===== src/rtl/mem_port_arbiter_if.sv =====
// Bundle of the fetch, data and memory-side signals of the shared memory port.
// Handshake: a requester raises req with stable address/data and holds it until its
// rvalid pulse; gnt pulses for one cycle when its access is issued, and the memory
// side sees exactly one mem_en cycle per access with read data due MEM_LAT cycles later.
interface mem_port_arbiter_if #(
  parameter int AW = 32,
  parameter int DW = 32
);
  logic          if_req;
  logic [AW-1:0] if_addr;
  logic          if_gnt;
  logic          if_rvalid;
  logic [DW-1:0] if_rdata;
  logic          dm_req;
  logic          dm_we;
  logic [AW-1:0] dm_addr;
  logic [DW-1:0] dm_wdata;
  logic          dm_gnt;
  logic          dm_rvalid;
  logic [DW-1:0] dm_rdata;
  logic          mem_en;
  logic          mem_we;
  logic [AW-1:0] mem_addr;
  logic [DW-1:0] mem_wdata;
  logic [DW-1:0] mem_rdata;
  logic          stall_if;
  logic          stall_mem;
  logic          busy;

  modport slave (
    input  if_req, if_addr, dm_req, dm_we, dm_addr, dm_wdata, mem_rdata,
    output if_gnt, if_rvalid, if_rdata, dm_gnt, dm_rvalid, dm_rdata,
    output mem_en, mem_we, mem_addr, mem_wdata, stall_if, stall_mem, busy
  );

  modport master (
    output if_req, if_addr, dm_req, dm_we, dm_addr, dm_wdata, mem_rdata,
    input  if_gnt, if_rvalid, if_rdata, dm_gnt, dm_rvalid, dm_rdata,
    input  mem_en, mem_we, mem_addr, mem_wdata, stall_if, stall_mem, busy
  );
endinterface


===== src/rtl/mem_port_arbiter.sv =====
// Arbitrates the single-port unified memory between instruction fetch and data access,
// issuing one fixed-latency access at a time and returning data to the owning stage.
module mem_port_arbiter #(
  parameter int AW      = 32,
  parameter int DW      = 32,
  parameter int MEM_LAT = 2,
  parameter int DM_PRIO = 1
) (
  input logic              clk,
  input logic              rst,
  mem_port_arbiter_if.slave bus
);
  localparam logic [3:0] LAT      = 4'(MEM_LAT);
  localparam logic       DM_FIRST = (DM_PRIO != 0);

  typedef enum logic {IDLE = 1'b0, BUSY = 1'b1} state_t;

  state_t        state_q, state_d;
  logic [3:0]    cnt_q, cnt_d;
  logic          own_dm_q, own_dm_d;
  logic          we_q, we_d;
  logic          mem_en_q, mem_en_d;
  logic          mem_we_q, mem_we_d;
  logic [AW-1:0] addr_q, addr_d;
  logic [DW-1:0] wdata_q, wdata_d;
  logic          if_gnt_q, if_gnt_d;
  logic          dm_gnt_q, dm_gnt_d;
  logic          if_rv_q, if_rv_d;
  logic          dm_rv_q, dm_rv_d;
  logic [DW-1:0] if_rdata_q, if_rdata_d;
  logic [DW-1:0] dm_rdata_q, dm_rdata_d;
  logic          if_elig, dm_elig, pick_if, pick_dm;

  always_ff @(posedge clk or posedge rst) begin
    if (rst) begin
      state_q    <= IDLE;
      cnt_q      <= '0;
      own_dm_q   <= 1'b0;
      we_q       <= 1'b0;
      mem_en_q   <= 1'b0;
      mem_we_q   <= 1'b0;
      addr_q     <= '0;
      wdata_q    <= '0;
      if_gnt_q   <= 1'b0;
      dm_gnt_q   <= 1'b0;
      if_rv_q    <= 1'b0;
      dm_rv_q    <= 1'b0;
      if_rdata_q <= '0;
      dm_rdata_q <= '0;
    end else begin
      state_q    <= state_d;
      cnt_q      <= cnt_d;
      own_dm_q   <= own_dm_d;
      we_q       <= we_d;
      mem_en_q   <= mem_en_d;
      mem_we_q   <= mem_we_d;
      addr_q     <= addr_d;
      wdata_q    <= wdata_d;
      if_gnt_q   <= if_gnt_d;
      dm_gnt_q   <= dm_gnt_d;
      if_rv_q    <= if_rv_d;
      dm_rv_q    <= dm_rv_d;
      if_rdata_q <= if_rdata_d;
      dm_rdata_q <= dm_rdata_d;
    end
  end

  always_comb begin
    // A requester being answered this cycle is masked so the other side gets its turn.
    if_elig    = bus.if_req & ~if_rv_q;
    dm_elig    = bus.dm_req & ~dm_rv_q;
    pick_dm    = dm_elig & (~if_elig | DM_FIRST);
    pick_if    = if_elig & ~pick_dm;
    state_d    = state_q;
    cnt_d      = cnt_q;
    own_dm_d   = own_dm_q;
    we_d       = we_q;
    mem_en_d   = 1'b0;
    mem_we_d   = 1'b0;
    addr_d     = addr_q;
    wdata_d    = wdata_q;
    if_gnt_d   = 1'b0;
    dm_gnt_d   = 1'b0;
    if_rv_d    = 1'b0;
    dm_rv_d    = 1'b0;
    if_rdata_d = if_rdata_q;
    dm_rdata_d = dm_rdata_q;
    unique case (state_q)
      IDLE: begin
        if (pick_dm | pick_if) begin
          state_d  = BUSY;
          cnt_d    = LAT;
          own_dm_d = pick_dm;
          we_d     = pick_dm & bus.dm_we;
          addr_d   = pick_dm ? bus.dm_addr : bus.if_addr;
          wdata_d  = pick_dm ? bus.dm_wdata : wdata_q;
          mem_en_d = 1'b1;
          mem_we_d = pick_dm & bus.dm_we;
          if_gnt_d = pick_if;
          dm_gnt_d = pick_dm;
        end
      end
      BUSY: begin
        // cnt hits zero in the cycle mem_rdata is valid; the answer goes out next cycle.
        if (cnt_q == 4'd0) begin
          state_d = IDLE;
          if (own_dm_q) begin
            dm_rv_d    = 1'b1;
            dm_rdata_d = we_q ? '0 : bus.mem_rdata;
          end else begin
            if_rv_d    = 1'b1;
            if_rdata_d = bus.mem_rdata;
          end
        end else begin
          cnt_d = cnt_q - 4'd1;
        end
      end
      default: state_d = IDLE;
    endcase
  end

  assign bus.if_gnt    = if_gnt_q;
  assign bus.dm_gnt    = dm_gnt_q;
  assign bus.if_rvalid = if_rv_q;
  assign bus.dm_rvalid = dm_rv_q;
  assign bus.if_rdata  = if_rdata_q;
  assign bus.dm_rdata  = dm_rdata_q;
  assign bus.mem_en    = mem_en_q;
  assign bus.mem_we    = mem_we_q;
  assign bus.mem_addr  = addr_q;
  assign bus.mem_wdata = wdata_q;
  assign bus.stall_if  = bus.if_req & ~if_rv_q;
  assign bus.stall_mem = bus.dm_req & ~dm_rv_q;
  assign bus.busy      = (state_q == BUSY);
endmodule


===== src/flat_wrapper.sv =====
// flat-port wrapper written by rule: the top's interface ports become plain ports
module mem_port_arbiter_flat 
#(
  parameter int AW      = 32,
  parameter int DW      = 32,
  parameter int MEM_LAT = 2,
  parameter int DM_PRIO = 1
)
  (clk, rst, bus_if_req, bus_if_addr, bus_dm_req, bus_dm_we, bus_dm_addr, bus_dm_wdata, bus_mem_rdata, bus_if_gnt, bus_if_rvalid, bus_if_rdata, bus_dm_gnt, bus_dm_rvalid, bus_dm_rdata, bus_mem_en, bus_mem_we, bus_mem_addr, bus_mem_wdata, bus_stall_if, bus_stall_mem, bus_busy);
  mem_port_arbiter_if #(.AW(AW), .DW(DW)) bus_i ();
  input logic clk;
  input logic rst;
  input wire logic [$bits(bus_i.if_req)-1:0] bus_if_req;
  input wire logic [$bits(bus_i.if_addr)-1:0] bus_if_addr;
  input wire logic [$bits(bus_i.dm_req)-1:0] bus_dm_req;
  input wire logic [$bits(bus_i.dm_we)-1:0] bus_dm_we;
  input wire logic [$bits(bus_i.dm_addr)-1:0] bus_dm_addr;
  input wire logic [$bits(bus_i.dm_wdata)-1:0] bus_dm_wdata;
  input wire logic [$bits(bus_i.mem_rdata)-1:0] bus_mem_rdata;
  output wire logic [$bits(bus_i.if_gnt)-1:0] bus_if_gnt;
  output wire logic [$bits(bus_i.if_rvalid)-1:0] bus_if_rvalid;
  output wire logic [$bits(bus_i.if_rdata)-1:0] bus_if_rdata;
  output wire logic [$bits(bus_i.dm_gnt)-1:0] bus_dm_gnt;
  output wire logic [$bits(bus_i.dm_rvalid)-1:0] bus_dm_rvalid;
  output wire logic [$bits(bus_i.dm_rdata)-1:0] bus_dm_rdata;
  output wire logic [$bits(bus_i.mem_en)-1:0] bus_mem_en;
  output wire logic [$bits(bus_i.mem_we)-1:0] bus_mem_we;
  output wire logic [$bits(bus_i.mem_addr)-1:0] bus_mem_addr;
  output wire logic [$bits(bus_i.mem_wdata)-1:0] bus_mem_wdata;
  output wire logic [$bits(bus_i.stall_if)-1:0] bus_stall_if;
  output wire logic [$bits(bus_i.stall_mem)-1:0] bus_stall_mem;
  output wire logic [$bits(bus_i.busy)-1:0] bus_busy;
  assign bus_i.if_req = bus_if_req;
  assign bus_i.if_addr = bus_if_addr;
  assign bus_i.dm_req = bus_dm_req;
  assign bus_i.dm_we = bus_dm_we;
  assign bus_i.dm_addr = bus_dm_addr;
  assign bus_i.dm_wdata = bus_dm_wdata;
  assign bus_i.mem_rdata = bus_mem_rdata;
  assign bus_if_gnt = bus_i.if_gnt;
  assign bus_if_rvalid = bus_i.if_rvalid;
  assign bus_if_rdata = bus_i.if_rdata;
  assign bus_dm_gnt = bus_i.dm_gnt;
  assign bus_dm_rvalid = bus_i.dm_rvalid;
  assign bus_dm_rdata = bus_i.dm_rdata;
  assign bus_mem_en = bus_i.mem_en;
  assign bus_mem_we = bus_i.mem_we;
  assign bus_mem_addr = bus_i.mem_addr;
  assign bus_mem_wdata = bus_i.mem_wdata;
  assign bus_stall_if = bus_i.stall_if;
  assign bus_stall_mem = bus_i.stall_mem;
  assign bus_busy = bus_i.busy;
  mem_port_arbiter #(.AW(AW), .DW(DW), .MEM_LAT(MEM_LAT), .DM_PRIO(DM_PRIO)) u_core (.clk(clk), .rst(rst), .bus(bus_i));
endmodule

===== config.mk =====
export PLATFORM = ihp-sg13g2
export DESIGN_NAME = mem_port_arbiter_flat
export DESIGN_NICKNAME = d
export VERILOG_FILES = /design/src/rtl/mem_port_arbiter_if.sv /design/src/rtl/mem_port_arbiter.sv /design/src/flat_wrapper.sv
export SDC_FILE = /design/constraint.sdc
export NUM_CORES = 1
export LEC_CHECK = 0
export ABC_AREA = 1
export BUFFER_PORTS_ARGS = -buffer_cell sg13g2_buf_2
export CORE_UTILIZATION = 54
export CTS_BUF_LIST = sg13g2_buf_16
export CTS_CLUSTER_SIZE = 6
export DETAILED_ROUTE_END_ITERATION = 10
export PLACE_DENSITY = 0.88
export REMOVE_ABC_BUFFERS = 1
export SKIP_CTS_REPAIR_TIMING = 1
export SLEW_MARGIN = 20
export SYNTH_ARGS = -nofsm -noshare
export SYNTH_HDL_FRONTEND = slang
export SYNTH_SLANG_ARGS = --single-unit

===== constraint.sdc =====
create_clock -name clk -period 7.3 [get_ports clk]
set_input_delay 0.365 -clock clk [delete_from_list [all_inputs] [get_ports clk]]
set_output_delay 0.365 -clock clk [all_outputs]
set_load 0.005 [all_outputs]

===== ihp-sg13g2_excerpts/config.mk =====
# From ihp-sg13g2/config.mk (excerpt)
# The design's config.mk overrides what is set with ?=.
export DONT_USE_CELLS += \
sg13g2_lgcp_1 \
sg13g2_sighold \
sg13g2_slgcp_1 \
sg13g2_dfrbp_2
export IO_PLACER_V ?= Metal2
export IO_PLACER_H ?= Metal3
export MIN_ROUTING_LAYER    ?= Metal2
export MAX_ROUTING_LAYER    ?= Metal5

===== ihp-sg13g2_excerpts/tech.lef =====
# From ihp-sg13g2/lef/sg13g2_tech.lef (excerpt)
LAYER Metal1
  TYPE ROUTING ;
  DIRECTION HORIZONTAL ;
  PITCH 0.42 ;
  WIDTH 0.16 ;
END Metal1
LAYER Metal2
  TYPE ROUTING ;
  DIRECTION VERTICAL ;
  PITCH 0.48 ;
  WIDTH 0.20 ;
END Metal2
LAYER Metal3
  TYPE ROUTING ;
  DIRECTION HORIZONTAL ;
  PITCH 0.42 ;
  WIDTH 0.20 ;
END Metal3
LAYER Metal4
  TYPE ROUTING ;
  DIRECTION VERTICAL ;
  PITCH 0.48 ;
  WIDTH 0.20 ;
END Metal4
LAYER Metal5
  TYPE ROUTING ;
  DIRECTION HORIZONTAL ;
  PITCH 0.42 ;
  WIDTH 0.20 ;
END Metal5
# From ihp-sg13g2/lef/sg13g2_stdcell.lef (excerpt)
SITE CoreSite
  CLASS CORE ;
  SIZE 0.48 BY 3.78 ;
END CoreSite

===== ihp-sg13g2_excerpts/setRC.tcl =====
# From ihp-sg13g2/setRC.tcl (excerpt)
# kohm/um and pF/um, for estimates until the routed wires are extracted.
set_layer_rc -layer Metal2 -resistance 2.53519E-03 -capacitance 1.69121E-04
set_layer_rc -layer Metal3 -resistance 1.54329E-03 -capacitance 1.82832E-04
set_layer_rc -layer Metal4 -resistance 6.31424E-04 -capacitance 1.66454E-04
set_layer_rc -layer Metal5 -resistance 6.84051E-04 -capacitance 8.57431E-05
set_wire_rc -signal -resistance 2.07259E-03 -capacitance 1.73072E-04
set_wire_rc -clock -resistance 2.48603E-03 -capacitance 1.44812E-04

===== ihp-sg13g2_excerpts/cells.lib =====
/* Parts of the Liberty data used for synthesis and timing (excerpt, values as in the source). It
   holds, for a selection of cell families, the type with the most total area after synthesis (run
   1). It also covers part of the worst setup path after layout (run 1). Delay tables are given for
   some arcs of that path. Where several tables fit an arc's edges, the slowest sets its delay;
   tables that set no delay on this path are left out. Other cells, attributes and tables are
   omitted. */
/* ihp-sg13g2/lib/sg13g2_stdcell_typ_1p20V_25C.lib */
library (sg13g2_stdcell_typ_1p20V_25C) {
  delay_model : table_lookup;
  capacitive_load_unit (1,pf);
  leakage_power_unit : "1pW";
  time_unit : "1ns";
  voltage_unit : "1V";
  nom_temperature : 25;
  nom_voltage : 1.2;
  operating_conditions (sg13g2_stdcell_typ_1p20V_25C) {
    process : 1;
    temperature : 25;
    voltage : 1.2;
  }
  lu_table_template (TIMING_DELAY_7x7ds1) {
    variable_1 : input_net_transition;
    variable_2 : total_output_net_capacitance;
  }
  cell (sg13g2_a21oi_1) {
    area : 9.072;
    cell_leakage_power : 114.477;
    pin (Y) {
      direction : "output";
      function : "!((A1*A2)+B1)";
      max_capacitance : 0.3;
    }
    pin (A1) {
      direction : "input";
      capacitance : 0.00301392;
      rise_capacitance : 0.00298592;
      fall_capacitance : 0.00304192;
    }
    pin (A2) {
      direction : "input";
      capacitance : 0.00304949;
      rise_capacitance : 0.00309582;
      fall_capacitance : 0.00300316;
    }
    pin (B1) {
      direction : "input";
      capacitance : 0.00287829;
      rise_capacitance : 0.0029488;
      fall_capacitance : 0.00280779;
    }
  }
  cell (sg13g2_dfrbpq_1) {
    area : 48.9888;
    cell_leakage_power : 510.516;
    pin (Q) {
      direction : "output";
      function : "IQ";
      max_capacitance : 0.3;
      timing () {
        related_pin : "CLK";
        timing_sense : non_unate;
        timing_type : rising_edge;
        cell_fall (TIMING_DELAY_7x7ds1) {
          index_1 ("0.0186, 0.0966, 0.174, 0.3294, 0.6408, 1.263, 2.5074");
          index_2 ("0.001, 0.0234, 0.039, 0.0648, 0.108, 0.18, 0.3");
          values ( \
            "0.154285, 0.209118, 0.243731, 0.300859, 0.396453, 0.555453, 0.820278", \
            "0.191894, 0.246853, 0.281603, 0.338701, 0.434144, 0.593605, 0.857955", \
            "0.217177, 0.272107, 0.306819, 0.363899, 0.459339, 0.618299, 0.883161", \
            "0.253708, 0.308658, 0.343414, 0.400468, 0.495945, 0.654813, 0.919667", \
            "0.304544, 0.359502, 0.394272, 0.451322, 0.546755, 0.705678, 0.97054", \
            "0.373717, 0.428682, 0.463415, 0.520528, 0.615938, 0.774976, 1.03977", \
            "0.460282, 0.51517, 0.549932, 0.607023, 0.702482, 0.861511, 1.12629" \
          );
        }
      }
    }
    pin (CLK) {
      direction : "input";
      capacitance : 0.00276968;
      rise_capacitance : 0.00296935;
      fall_capacitance : 0.00253673;
    }
    pin (D) {
      direction : "input";
      capacitance : 0.00141962;
      rise_capacitance : 0.00140953;
      fall_capacitance : 0.00142972;
    }
    pin (RESET_B) {
      direction : "input";
      capacitance : 0.00508666;
      rise_capacitance : 0.00509659;
      fall_capacitance : 0.00507838;
    }
    ff (IQ,IQN) {
      clear : "RESET_B'";
      clocked_on : "CLK";
      next_state : "D";
    }
  }
  cell (sg13g2_mux2_1) {
    area : 18.144;
    cell_leakage_power : 246.339;
    pin (X) {
      direction : "output";
      function : "(!S*A0)+(S*A1)";
      max_capacitance : 0.3;
      timing () {
        related_pin : "S";
        timing_sense : negative_unate;
        timing_type : combinational;
        when : "(A0 * !A1)";
        cell_fall (TIMING_DELAY_7x7ds1) {
          index_1 ("0.0186, 0.0966, 0.174, 0.3294, 0.6408, 1.263, 2.5074");
          index_2 ("0.001, 0.0234, 0.039, 0.0648, 0.108, 0.18, 0.3");
          values ( \
            "0.138607, 0.204684, 0.240811, 0.299048, 0.395457, 0.555442, 0.821987", \
            "0.171992, 0.237997, 0.274246, 0.332492, 0.428918, 0.58914, 0.855724", \
            "0.193266, 0.259153, 0.295551, 0.353757, 0.450214, 0.610351, 0.876965", \
            "0.223782, 0.289763, 0.326061, 0.384371, 0.480781, 0.640974, 0.90745", \
            "0.268417, 0.334422, 0.370815, 0.429111, 0.525507, 0.685743, 0.952196", \
            "0.330238, 0.396961, 0.433315, 0.491585, 0.588106, 0.748273, 1.01484", \
            "0.412935, 0.481315, 0.517845, 0.576458, 0.672935, 0.833431, 1.0999" \
          );
        }
      }
    }
    pin (A0) {
      direction : "input";
      capacitance : 0.00278055;
      rise_capacitance : 0.00282301;
      fall_capacitance : 0.00273808;
    }
    pin (A1) {
      direction : "input";
      capacitance : 0.00288461;
      rise_capacitance : 0.0029269;
      fall_capacitance : 0.00284232;
    }
    pin (S) {
      direction : "input";
      capacitance : 0.00505031;
      rise_capacitance : 0.00509659;
      fall_capacitance : 0.00500403;
    }
  }
  cell (sg13g2_nand2_2) {
    area : 10.8864;
    cell_leakage_power : 160.595;
    pin (Y) {
      direction : "output";
      function : "!(A*B)";
      max_capacitance : 0.6;
    }
    pin (A) {
      direction : "input";
      capacitance : 0.00559162;
      rise_capacitance : 0.00568422;
      fall_capacitance : 0.00549903;
    }
    pin (B) {
      direction : "input";
      capacitance : 0.00571313;
      rise_capacitance : 0.00595231;
      fall_capacitance : 0.00547395;
    }
  }
  cell (sg13g2_nor2_1) {
    area : 7.2576;
    cell_leakage_power : 82.9235;
    pin (Y) {
      direction : "output";
      function : "!(A+B)";
      max_capacitance : 0.3;
      timing () {
        related_pin : "B";
        timing_sense : negative_unate;
        timing_type : combinational;
        cell_rise (TIMING_DELAY_7x7ds1) {
          index_1 ("0.0186, 0.0966, 0.174, 0.3294, 0.6408, 1.263, 2.5074");
          index_2 ("0.001, 0.0234, 0.039, 0.0648, 0.108, 0.18, 0.3");
          values ( \
            "0.0354437, 0.167884, 0.257977, 0.406183, 0.654438, 1.06774, 1.75696", \
            "0.0583183, 0.203188, 0.293381, 0.442158, 0.690831, 1.10461, 1.79402", \
            "0.0706742, 0.236449, 0.327929, 0.476635, 0.725244, 1.14, 1.82824", \
            "0.0875366, 0.294866, 0.395804, 0.54924, 0.798443, 1.21217, 1.90141", \
            "0.110238, 0.382659, 0.507416, 0.682432, 0.944948, 1.36212, 2.05097", \
            "0.139966, 0.503209, 0.664244, 0.885028, 1.19355, 1.64636, 2.34522", \
            "0.178398, 0.659607, 0.878351, 1.16965, 1.5666, 2.11326, 2.89652" \
          );
        }
      }
    }
    pin (A) {
      direction : "input";
      capacitance : 0.00304068;
      rise_capacitance : 0.00301218;
      fall_capacitance : 0.00306918;
    }
    pin (B) {
      direction : "input";
      capacitance : 0.00291906;
      rise_capacitance : 0.00299277;
      fall_capacitance : 0.00284534;
    }
  }
}

== Cells and area after synthesis (run 1), for the excerpt's cell types ==
{| class="wikitable"
|+ Cells by type
! cell type !! count !! area of all instances (um^2)
|-
| dfrbpq_1 || 141 || 6907.4
|-
| nand2_2 || 126 || 1371.7
|-
| a21oi_1 || 68 || 616.9
|-
| mux2_1 || 32 || 580.6
|-
| nor2_1 || 68 || 493.5
|-
| types not in the excerpt (13) || 205 || 1716.4
|-
| total || 640 || 11686.6
|}

== Worst setup path after layout (run 1), arc by arc ==
Extracted parasitics: loads include the wires, and delays are computed at the effective capacitance, not at the whole load.

* Path kind: register -> register
* Clock arrival at the launching flip-flop: 0.2742 ns

{| class="wikitable"
|+ Arcs
! cell type !! timing arc !! edges !! wire delay to the input (ns) !! slew at the input (ns) !! load capacitance (pF) !! cell delay (ns) !! output arrival (ns)
|-
| dfrbpq_1 || CLK -> Q || rise -> fall || 0.0000 || 0.0202 || 0.0098 || 0.1766 || 0.4508
|-
| inv_1 || A -> Y || fall -> rise || 0.0002 || 0.0388 || 0.0033 || 0.0328 || 0.4838
|-
| nand2_1 || A -> Y || rise -> fall || 0.0000 || 0.0252 || 0.0428 || 0.2059 || 0.6897
|-
| nor2_1 || B -> Y || fall -> rise || 0.0015 || 0.2461 || 0.0423 || 0.3785 || 1.0698
|-
| buf_1 || A -> X || rise -> rise || 0.0007 || 0.3708 || 0.0436 || 0.2643 || 1.3348
|-
| buf_1 || A -> X || rise -> rise || 0.0009 || 0.1835 || 0.0404 || 0.2201 || 1.5558
|-
| mux2_1 || S -> X || rise -> fall || 0.0002 || 0.1701 || 0.0096 || 0.2175 || 1.7734
|}

* Arrival: 1.7736 ns
* Required time: 7.4596 ns
* Slack: 5.6860 ns

==> qor.yml, run 1 <==
powerDensity_nw_per_um2: 232
netlist_top_cells_count: "141 x sg13g2_dfrbpq_1, 126 x sg13g2_nand2_2, 80 x sg13g2_nand2_1"
clk_root_buffer_cell: "sg13g2_buf_16"
grt_start_max_net_pins: 17
synth_top_cell_area_share_pct: 59.1
crit-reg2reg-capture: "u_core.bus.mem_wdata[30]$_DFFE_PP0P_"
cts_tree: "built"
layout.filler_cells: 773
synth_area_um2: 11700
finalNetCount: 1126
finalNonFillerCells: 1004
post-dp-hpwl_um: 21500
final_setup_violations: 0
min_period_over_period_pct: 22.1
crit_path_cell_trace: "inv_1 > nand2_1 > nor2_1 > buf_1 > buf_1 > mux2_1"
placedCellCount: 942
cts.sinks: 141
critical_path.endpoint: "u_core.bus.mem_wdata[30]$_DFFE_PP0P_"
cts_buffers: 49
yosys-top-cells-area: "sg13g2_dfrbpq_1 59%, sg13g2_nand2_2 12%, sg13g2_a21oi_1 5.3%"
synth.avg_cell_area_um2: 18.3
required_ns: 7.46
worstReg2RegStart: "u_core.bus.dm_rvalid$_DFF_PP0_"
cells_on_worst_reg2reg_path: 6
post_synthesis_cell_count: 640
hold_path_depth: 3
worst_setup_path_startpoint: "u_core.bus.dm_rvalid$_DFF_PP0_"
p_leak_nw: 461
worst_ir_drop_vdd_mv: 2.93
timing.reg2reg.setup_slack_ns: 5.69
start_util_pct: 55.6
layout-drive-gt1-share_pct: 44.9
grt.overflow.total: 0
fp.dieW_um: 182
gp_congestion: 0.589
cp_num_buf_inv: 3
design.die.area_um2: 33200
first_iter_violations: 324
cts.clk_slew.worst_paths_ns: 0.02
dpl_worst_slack_ns: 5.49
yosysWarningCount: 1
post-synth-top-area-cell: "sg13g2_dfrbpq_1"
slew_violations: 0
worstSkewPairLatency_ns: 0.28
h-tree-depth: 5
io_buffer_count: 269
via_per_inst: 5.50
grt_first_pass_wirelength_um: 43800
worst_setup_path_start_kind: "flip-flop"
crit_path_max_fanout: 8
path_class: "reg2reg"
ys_seq_elements: 141
hold_viol: 0
drt.antenna.violating_nets: 0
via_count_of_the_first_global_routing_pass: 5822
groute.usage.overall_pct: 11.7
post_synth_num_cell_types: 18
core_region_area_um2: 21000
yosys_most_used_dff: "sg13g2_dfrbpq_1"
setup_repair_after_global_routing_missed_its_margin: "no"
drcViolationCount: 0
areaGrowthSynthToFinish_pct: 40.9
cp_slowest_stage_delay_ns: 0.38
number_of_max_fanout_violations_in_the_final_report: 1
die_y_um: 182
relSlewSlack_pct: 85.2
maxCapViolCount: 0
run_status: "complete, but fails checks"
synth.most_common_cell: "sg13g2_dfrbpq_1"
timing.setup.tns_ns: 0
tap_cells: 0
fin_skew_ns: 0.0104
critical_path_cell_count: 6
worstPathArrival_ns: 1.77
critical_path.endpoint_type: "flip-flop"
row_count: 38
critical_path.top_delay_family: "simple AND/OR/NAND/NOR gates"
worst-slew-pin-transition_ns: 0.371
min_path_type: "in2reg"
cpMostUsedCell: "sg13g2_buf_1"
drt_pass1_iterations: 4
critPathSlowestCell: "sg13g2_nor2_1"
diodes: 0
pin_count: 270
fin_ws_ns: 5.69
dr_total_vias: 5521
max_freq_ghz: 0.620
final_period_minus_worst_setup_slack_ns: 1.61
clock_tree.buffer_depth: 3
antenna_found_initial: 0
synth-seq-area-share_pct: 59.1
routed_length_per_placed_instance_um: 29.2
violations_in_the_final_reports: "fanout limit"
detail_route.wirelength_um: 29400
## area by class of cell
cell class | count | area, µm² | share of cell area (%)
inverters | 43 | 247 | 1.50
clock buffers | 49 | 2220 | 13.5
flip-flops and latches | 141 | 6910 | 41.9
clock inverters | 13 | 70.8 | 0.430
repair buffers | 337 | 2930 | 17.8
multi-input cells | 421 | 4090 | 24.8
## where the power goes
| group | internal [mW] | switching (mW) |
|---|---|---|
| Combinational | 0.400 | 0.430 |
| Clock | 0.976 | 0.339 |
| Sequential | 1.54 | 0.140 |
| Total | 2.91 | 0.909 |
## cell families after synthesis
logic type	after synthesis	share of synthesized area, %
compound gates	72	5.64
flops	141	59.1
buf+inv	78	5.93
mux	32	4.97
simple gates	317	24.4
## worst min-delay path by stage
stage / startpoint / endpoint / slack (ns)
after floorplan: u_core.cnt_q[3]$_DFFE_PP0P_ / u_core.cnt_q[3]$_DFFE_PP0P_ / 0.27
after global placement: u_core.cnt_q[3]$_DFFE_PP0P_ / u_core.cnt_q[3]$_DFFE_PP0P_ / 0.28
after detailed placement: u_core.cnt_q[3]$_DFFE_PP0P_ / u_core.cnt_q[3]$_DFFE_PP0P_ / 0.28
after CTS: bus_mem_rdata[15] / u_core.bus.if_rdata[15]$_DFFE_PP0P_ / 0.23
after global routing: bus_mem_rdata[15] / u_core.bus.if_rdata[15]$_DFFE_PP0P_ / 0.23
final: bus_mem_rdata[15] / u_core.bus.if_rdata[15]$_DFFE_PP0P_ / 0.25
## metrics by stage
stage	utilization [%]	hold slack, ns	total power [mW]	instance area, µm²
finish	78.3	0.253	3.82	16500
detailed placement	67.4	0.280	2.49	14200
global placement	67.4	0.282	2.45	14200
CTS	78.3	0.233	3.83	16500
floorplan	-	0.267	2.06	11200
global route	78.3	0.225	3.97	16500
## layout by cell type (no fill, tap or decap)
master / instances
sg13g2_nor2_1: 68
sg13g2_o21ai_1: 3
sg13g2_dfrbpq_1: 141
sg13g2_inv_1: 55
sg13g2_buf_16: 49
sg13g2_nand3_1: 2
sg13g2_nand2_2: 126
sg13g2_a21oi_1: 68
sg13g2_buf_2: 269
sg13g2_nor2b_2: 1
sg13g2_nor2_2: 4
sg13g2_nor2b_1: 36
sg13g2_inv_8: 1
sg13g2_mux2_1: 32
sg13g2_nand2_1: 80
sg13g2_buf_1: 68
sg13g2_a21oi_2: 1
## metal layers
metal   track usage [%]  wire length [µm]
Metal3             19.6             14000
Metal5                0                 0
Metal2             27.6             14600
Metal4            0.379               721
## flip-flops by register name (all words and copies together) (netlist names), 4 cells and up
| register | flops |
|---|---|
| u_core.bus.if_rdata | 32 |
| u_core.bus.dm_rdata | 32 |
| u_core.bus.mem_wdata | 32 |
| u_core.cnt_q | 4 |
| u_core.bus.mem_addr | 32 |
## worst register-to-register path, stage delays in order, from the launching register on
cell and delay (ns):
sg13g2_dfrbpq_1 0.18, sg13g2_inv_1 0.03, sg13g2_nand2_1 0.21, sg13g2_nor2_1 0.38
sg13g2_buf_1 0.27, sg13g2_buf_1 0.22, sg13g2_mux2_1 0.22
No activity file was read; power rests on OpenSTA's default activity.
==> inputs of run 2 (changes only) <==
Settings changed: CORE_UTILIZATION 54 to 45, PLACE_DENSITY 0.88 to 0.78.
Clock period 7.3 ns to 1.34 ns, I/O delays scaled along.
==> run 2 against run 1 <==
- the run ends with hold timing, fanout limit unresolved
- critical path depth rose by 2
- total power grew to 5.5 times the previous value
- worst setup slack got worse by 5.6 ns
- cell area grew 8.5%
- clock-buffer cell count did not move
- highest routed layer unchanged
==> qor.yml, run 2 (same netlist as run 1, synthesis figures left out) <==
grt.overflow.total: 0
antenna_found_initial: 0
violations_in_the_final_reports: "hold timing, fanout limit"
hold_viol: 1
drt_pass1_iterations: 6
min_period_over_period_pct: 97.0
min_path_type: "in2reg"
slew_violations: 0
critical_path.endpoint_type: "flip-flop"
path_class: "reg2reg"
clock_network_power_share_pct: 33.9
worstReg2RegStart: "u_core.bus.dm_rvalid$_DFF_PP0_"
use_metal2_pct: 21.8
required_ns: 1.48
cts_tree: "built"
crit_path_max_fanout: 8
relSlewSlack_pct: 90.0
design.die.area_um2: 38500
dr_total_vias: 5704
routed_length_per_placed_instance_um: 28.3
worst_ir_drop_vdd_mv: 29.6
final_setup_violations: 0
groute.usage.overall_pct: 9.45
row_count: 42
max_freq_ghz: 0.770
multiInputGateArea_um2: 4090
start_util_pct: 45.8
timing.reg2reg.setup_slack_ns: 0.04
cpMostUsedCell: "sg13g2_buf_1"
fin_skew_ns: 0.00293
seq_area_um2: 6910
netSwitchingPower_mw: 4.99
hold-worst-slack_ns: -0.00181
via_per_inst: 5.22
cp_slowest_stage_delay_ns: 0.20
number_of_max_fanout_violations_in_the_final_report: 1
first_iter_violations: 320
areaGrowthSynthToFinish_pct: 52.8
finalNonFillerCells: 1093
finalNetCount: 1215
top_library_cells_by_usage_in_the_layout_fill_and_taps_aside: "278 x sg13g2_buf_2, 141 x sg13g2_dfrbpq_1, 127 x sg13g2_nand2_2, 79 x sg13g2_nand2_1, 71 x sg13g2_buf_1"
timing.setup.tns_ns: 0
fp.dieW_um: 196
drcViolationCount: 0
die_y_um: 196
grt_start_max_net_pins: 17
grt_first_pass_wirelength_um: 41500
worstHoldStart: "bus_dm_wdata[14]"
power.share.switching_pct: 23.7
clk_root_buffer_cell: "sg13g2_buf_16"
via_count_of_the_first_global_routing_pass: 5744
worstSkewPairLatency_ns: 0.28
io_buffer_count: 269
diodes: 0
cp_num_buf_inv: 4
gr-usage-metal3_pct: 16.5
cells_on_worst_reg2reg_path: 8
layout.filler_cells: 1070
run_status: "complete, but fails checks"
detail_route.wirelength_um: 30900
gp_congestion: 0.585
powerDensity_nw_per_um2: 1180
final_common_cell: "sg13g2_buf_2"
drt.antenna.violating_nets: 0
worst-slew-pin-transition_ns: 0.250
worst_setup_path_start_kind: "flip-flop"
crit-reg2reg-capture: "u_core.bus.mem_addr[21]$_DFFE_PP0P_"
power.share.sequential_pct: 43.2
post-dp-hpwl_um: 21600
maxCapViolCount: 0
critPathSlowestCell: "sg13g2_buf_1"
clock_tree.buffer_depth: 3
final_period_minus_worst_setup_slack_ns: 1.30
cts.sinks: 141
cts.clk_slew.worst_paths_ns: 0.02
h-tree-depth: 5
critical_path.top_delay_family: "buffers and inverters"
tap_cells: 0
p_leak_nw: 675
layout-drive-gt1-share_pct: 42.9
worst_hold_path_endpoint: "u_core.bus.mem_wdata[14]$_DFFE_PP0P_"
grt_use_metal4_pct: 0
grt_most_used_layer: "Metal2"
pin_count: 270
power_report.internal_total_mw: 16.1
worstPathArrival_ns: 1.44
crit_path_cell_trace: "inv_1 > nand2_2 > buf_1 > buf_1 > buf_1 > nor2_1 > a21oi_1 > a21oi_1"
core_region_area_um2: 25500
cts_buffers: 49
hold_path_depth: 2
placedCellCount: 959
comb_power_share_pct: 22.8
-- run 2: changes by cell type in the layout (fill, tap and decap cells not counted) --
cell,before,now
sg13g2_dlygate4sd3_1,0,69
sg13g2_buf_2,269,278
sg13g2_buf_8,0,5
sg13g2_buf_1,68,71
sg13g2_buf_4,0,3
sg13g2_nand2_1,80,79
sg13g2_nand2_2,126,127
-- run 2: cell type report --
type | instances | share of cell area [%]
clock inverter | 13 | 0.396
clock buffer | 49 | 12.4
timing repair buffer | 426 | 24.2
inverter | 43 | 1.38
sequential | 141 | 38.7
multi-input combinational | 421 | 22.9
-- run 2: worst reg2reg max path: cells and delay by family, from the launching register on --
family / cells / stage delay [ns]
buf+inv: 4 / 0.53
compound gates: 2 / 0.31
flops: 1 / 0.17
simple gates: 2 / 0.16
-- run 2: per-layer routing --
layer   wire length [µm]  part of all wire (%)
Metal5                 0                     0
Metal4               483                   1.6
Metal3             14000                    45
Metal2             16400                    53
-- run 2: how the worst max path moves through the flow --
| stage | from | end | cells after the start | slack [ns] |
|---|---|---|---|---|
| 6_report | u_core.bus.dm_rvalid$_DFF_PP0_ | u_core.bus.mem_addr[21]$_DFFE_PP0P_ | 8 | 0.04 |
| 5_1_grt | u_core.bus.dm_rvalid$_DFF_PP0_ | u_core.bus.mem_addr[21]$_DFFE_PP0P_ | 8 | -0.08 |
| 4_1_cts | u_core.bus.busy$_DFF_PP0_ | u_core.bus.if_rdata[24]$_DFFE_PP0P_ | 7 | 0.06 |
| 3_5_place_dp | u_core.bus.busy$_DFF_PP0_ | u_core.bus.if_rdata[8]$_DFFE_PP0P_ | 7 | 0.09 |
| 3_3_place_gp | u_core.bus.busy$_DFF_PP0_ | u_core.bus.if_rdata[15]$_DFFE_PP0P_ | 7 | 0.18 |
| 2_1_floorplan | u_core.bus.dm_rvalid$_DFF_PP0_ | u_core.bus.mem_wdata[0]$_DFFE_PP0P_ | 4 | -1.72 |
-- run 2: power by group through the flow --
stage	logic, mW	registers [mW]	clock network, mW
after floorplan	2.15	9.07	0
after global placement	4.43	9.09	0
after detailed placement	4.58	9.10	0
after CTS	4.62	9.10	7.17
after global routing	5.26	9.26	7.39
final	4.82	9.12	7.16
-- run 2: through the flow --
stage	cell area (µm²)	power (mW)	hold slack, ns	setup WS [ns]	util, %
2_1_floorplan	11200	11.2	0.159	-1.72	-
3_3_place_gp	14400	13.5	0.235	0.180	56.4
3_5_place_dp	14400	13.7	0.241	0.0929	56.4
4_1_cts	16700	20.9	-0.0673	0.0631	65.4
5_1_grt	17900	21.9	-0.0177	-0.0781	70.0
6_report	17900	21.1	-0.00181	0.0407	70.0
==> inputs of run 3 (changes only) <==
Settings changed: SETUP_SLACK_MARGIN set to 0.05.
==> run 3 against run 2 <==
- the flow still finishes with violations (hold timing, fanout limit)
- sequential power barely moved
- first-iteration DRC count fell by 8.1%
- sequential share of layout area fell by 0.051 points
- maximum frequency fell by 0.28%
- global-route usage did not move
- total power barely moved
- combinational power barely moved
- largest cell class unchanged
==> qor.yml, run 3 (same netlist as run 1, synthesis figures left out) <==
run_status: "complete, but fails checks"
violations_in_the_final_reports: "hold timing, fanout limit"
cp_num_buf_inv: 4
core_region_area_um2: 25500
drt_pass1_iterations: 6
areaGrowthSynthToFinish_pct: 53.1
setup_repair_after_global_routing_missed_its_margin: "yes"
cp_slowest_stage_delay_ns: 0.20
antenna_found_initial: 0
crit_path_max_fanout: 8
design.die.area_um2: 38500
drt.antenna.violating_nets: 0
path_class: "reg2reg"
layout.filler_cells: 1070
slew_violations: 0
worst_setup_path_start_kind: "flip-flop"
powerDensity_nw_per_um2: 1180
io_buffer_count: 269
final_period_minus_worst_setup_slack_ns: 1.30
start_util_pct: 45.8
p_leak_nw: 674
fp.dieW_um: 196
drcViolationCount: 0
row_count: 42
dpl_worst_slack_ns: 0.0929
fin_ws_ns: 0.0371
maxCapViolCount: 0
worstSkewPairLatency_ns: 0.28
worst_ir_drop_vdd_mv: 29.5
worst-slew-pin-transition_ns: 0.249
relSlewSlack_pct: 90.1
detail_route.wirelength_um: 30900
gp_congestion: 0.585
design_power_total_mw: 21.1
grt_first_pass_wirelength_um: 41500
pin_count: 270
critical_path.top_delay_family: "buffers and inverters"
min_path_type: "in2reg"
first_iter_violations: 294
final_common_cell: "sg13g2_buf_2"
post-dp-hpwl_um: 21600
cts_tree: "built"
max_freq_ghz: 0.767
via_per_inst: 5.23
min_period_over_period_pct: 97.2
clk_root_buffer_cell: "sg13g2_buf_16"
clock_tree.buffer_depth: 3
layout-drive-gt1-share_pct: 43.0
finalNetCount: 1217
multiInputGateArea_um2: 4090
cpMostUsedCell: "sg13g2_buf_1"
required_ns: 1.48
final_setup_violations: 0
seq_area_um2: 6910
critPathSlowestCell: "sg13g2_buf_1"
critical_path.endpoint_type: "flip-flop"
cts.clk_slew.worst_paths_ns: 0.02
h-tree-depth: 5
top_library_cells_by_usage_in_the_layout_fill_and_taps_aside: "279 x sg13g2_buf_2, 141 x sg13g2_dfrbpq_1, 127 x sg13g2_nand2_2, 79 x sg13g2_nand2_1, 71 x sg13g2_buf_1"
fin_skew_ns: 0.00252
hold-worst-slack_ns: -0.000978
worstPathArrival_ns: 1.45
via_count_of_the_first_global_routing_pass: 5744
diodes: 0
grt_start_max_net_pins: 17
crit_path_cell_trace: "inv_1 > nand2_2 > buf_1 > buf_1 > buf_1 > nor2_1 > a21oi_1 > a21oi_1"
routed_length_per_placed_instance_um: 28.2
cts_buffers: 49
die_y_um: 196
hold_viol: 1
groute.usage.overall_pct: 9.45
cts.sinks: 141
tap_cells: 0
grt.overflow.total: 0
number_of_max_fanout_violations_in_the_final_report: 1
dr_total_vias: 5731
[run 3: path summary, 6_finish.rpt]
kind	slack, ns	cells after the start	endpoint	startpoint
hold / removal	-0.001	2	u_core.bus.mem_wdata[14]$_DFFE_PP0P_	bus_dm_wdata[14]
setup / recovery	0.04	8	u_core.bus.mem_addr[21]$_DFFE_PP0P_	u_core.bus.dm_rvalid$_DFF_PP0_
setup reg to reg	0.04	8	u_core.bus.mem_addr[21]$_DFFE_PP0P_	u_core.bus.dm_rvalid$_DFF_PP0_
min in group asynchronous	0.20	3	u_core.bus.mem_wdata[25]$_DFFE_PP0P_	rst
max in group asynchronous	0.78	5	u_core.bus.dm_rdata[9]$_DFFE_PP0P_	rst
hold reg to reg	0.29	2	u_core.bus.dm_rdata[0]$_DFFE_PP0P_	u_core.bus.dm_rdata[0]$_DFFE_PP0P_
[run 3: where the power goes]
part	internal (mW)	switching (mW)	total [mW]
clock	5.32	1.84	7.16
sequential	8.37	0.745	9.11
combinational	2.44	2.39	4.83
[run 3: routing by layer]
layer	wire length, µm	track usage, %	up-vias	share of wire (%)
Metal1	-	-	3016	-
Metal2	16200	21.8	2593	52
Metal3	14000	16.5	122	45
Metal4	662	0	0	2.1
Metal5	0	0	-	0
[run 3: area by class of cell]
| cell class | count | share of cell area (%) |
|---|---|---|
| Sequential cell | 141 | 38.6 |
| Timing Repair Buffer | 428 | 24.3 |
| Multi-Input combinational cell | 421 | 22.9 |
| Clock buffer | 49 | 12.4 |
| Inverter | 43 | 1.38 |
| Clock inverter | 13 | 0.396 |
[run 3: stage by stage]
stage	util, %	setup TNS [ns]	hold WS (ns)	std cells	cell area (µm²)
CTS	65.4	0	-0.0673	1021	16700
floorplan	-	-289.03	0.159	605	11200
finish	70.1	0	-0.000978	1095	17900
detailed placement	56.4	0	0.241	959	14400
global placement	56.4	0	0.235	959	14400
global route	70.1	-0.0781	-0.0177	1095	17900
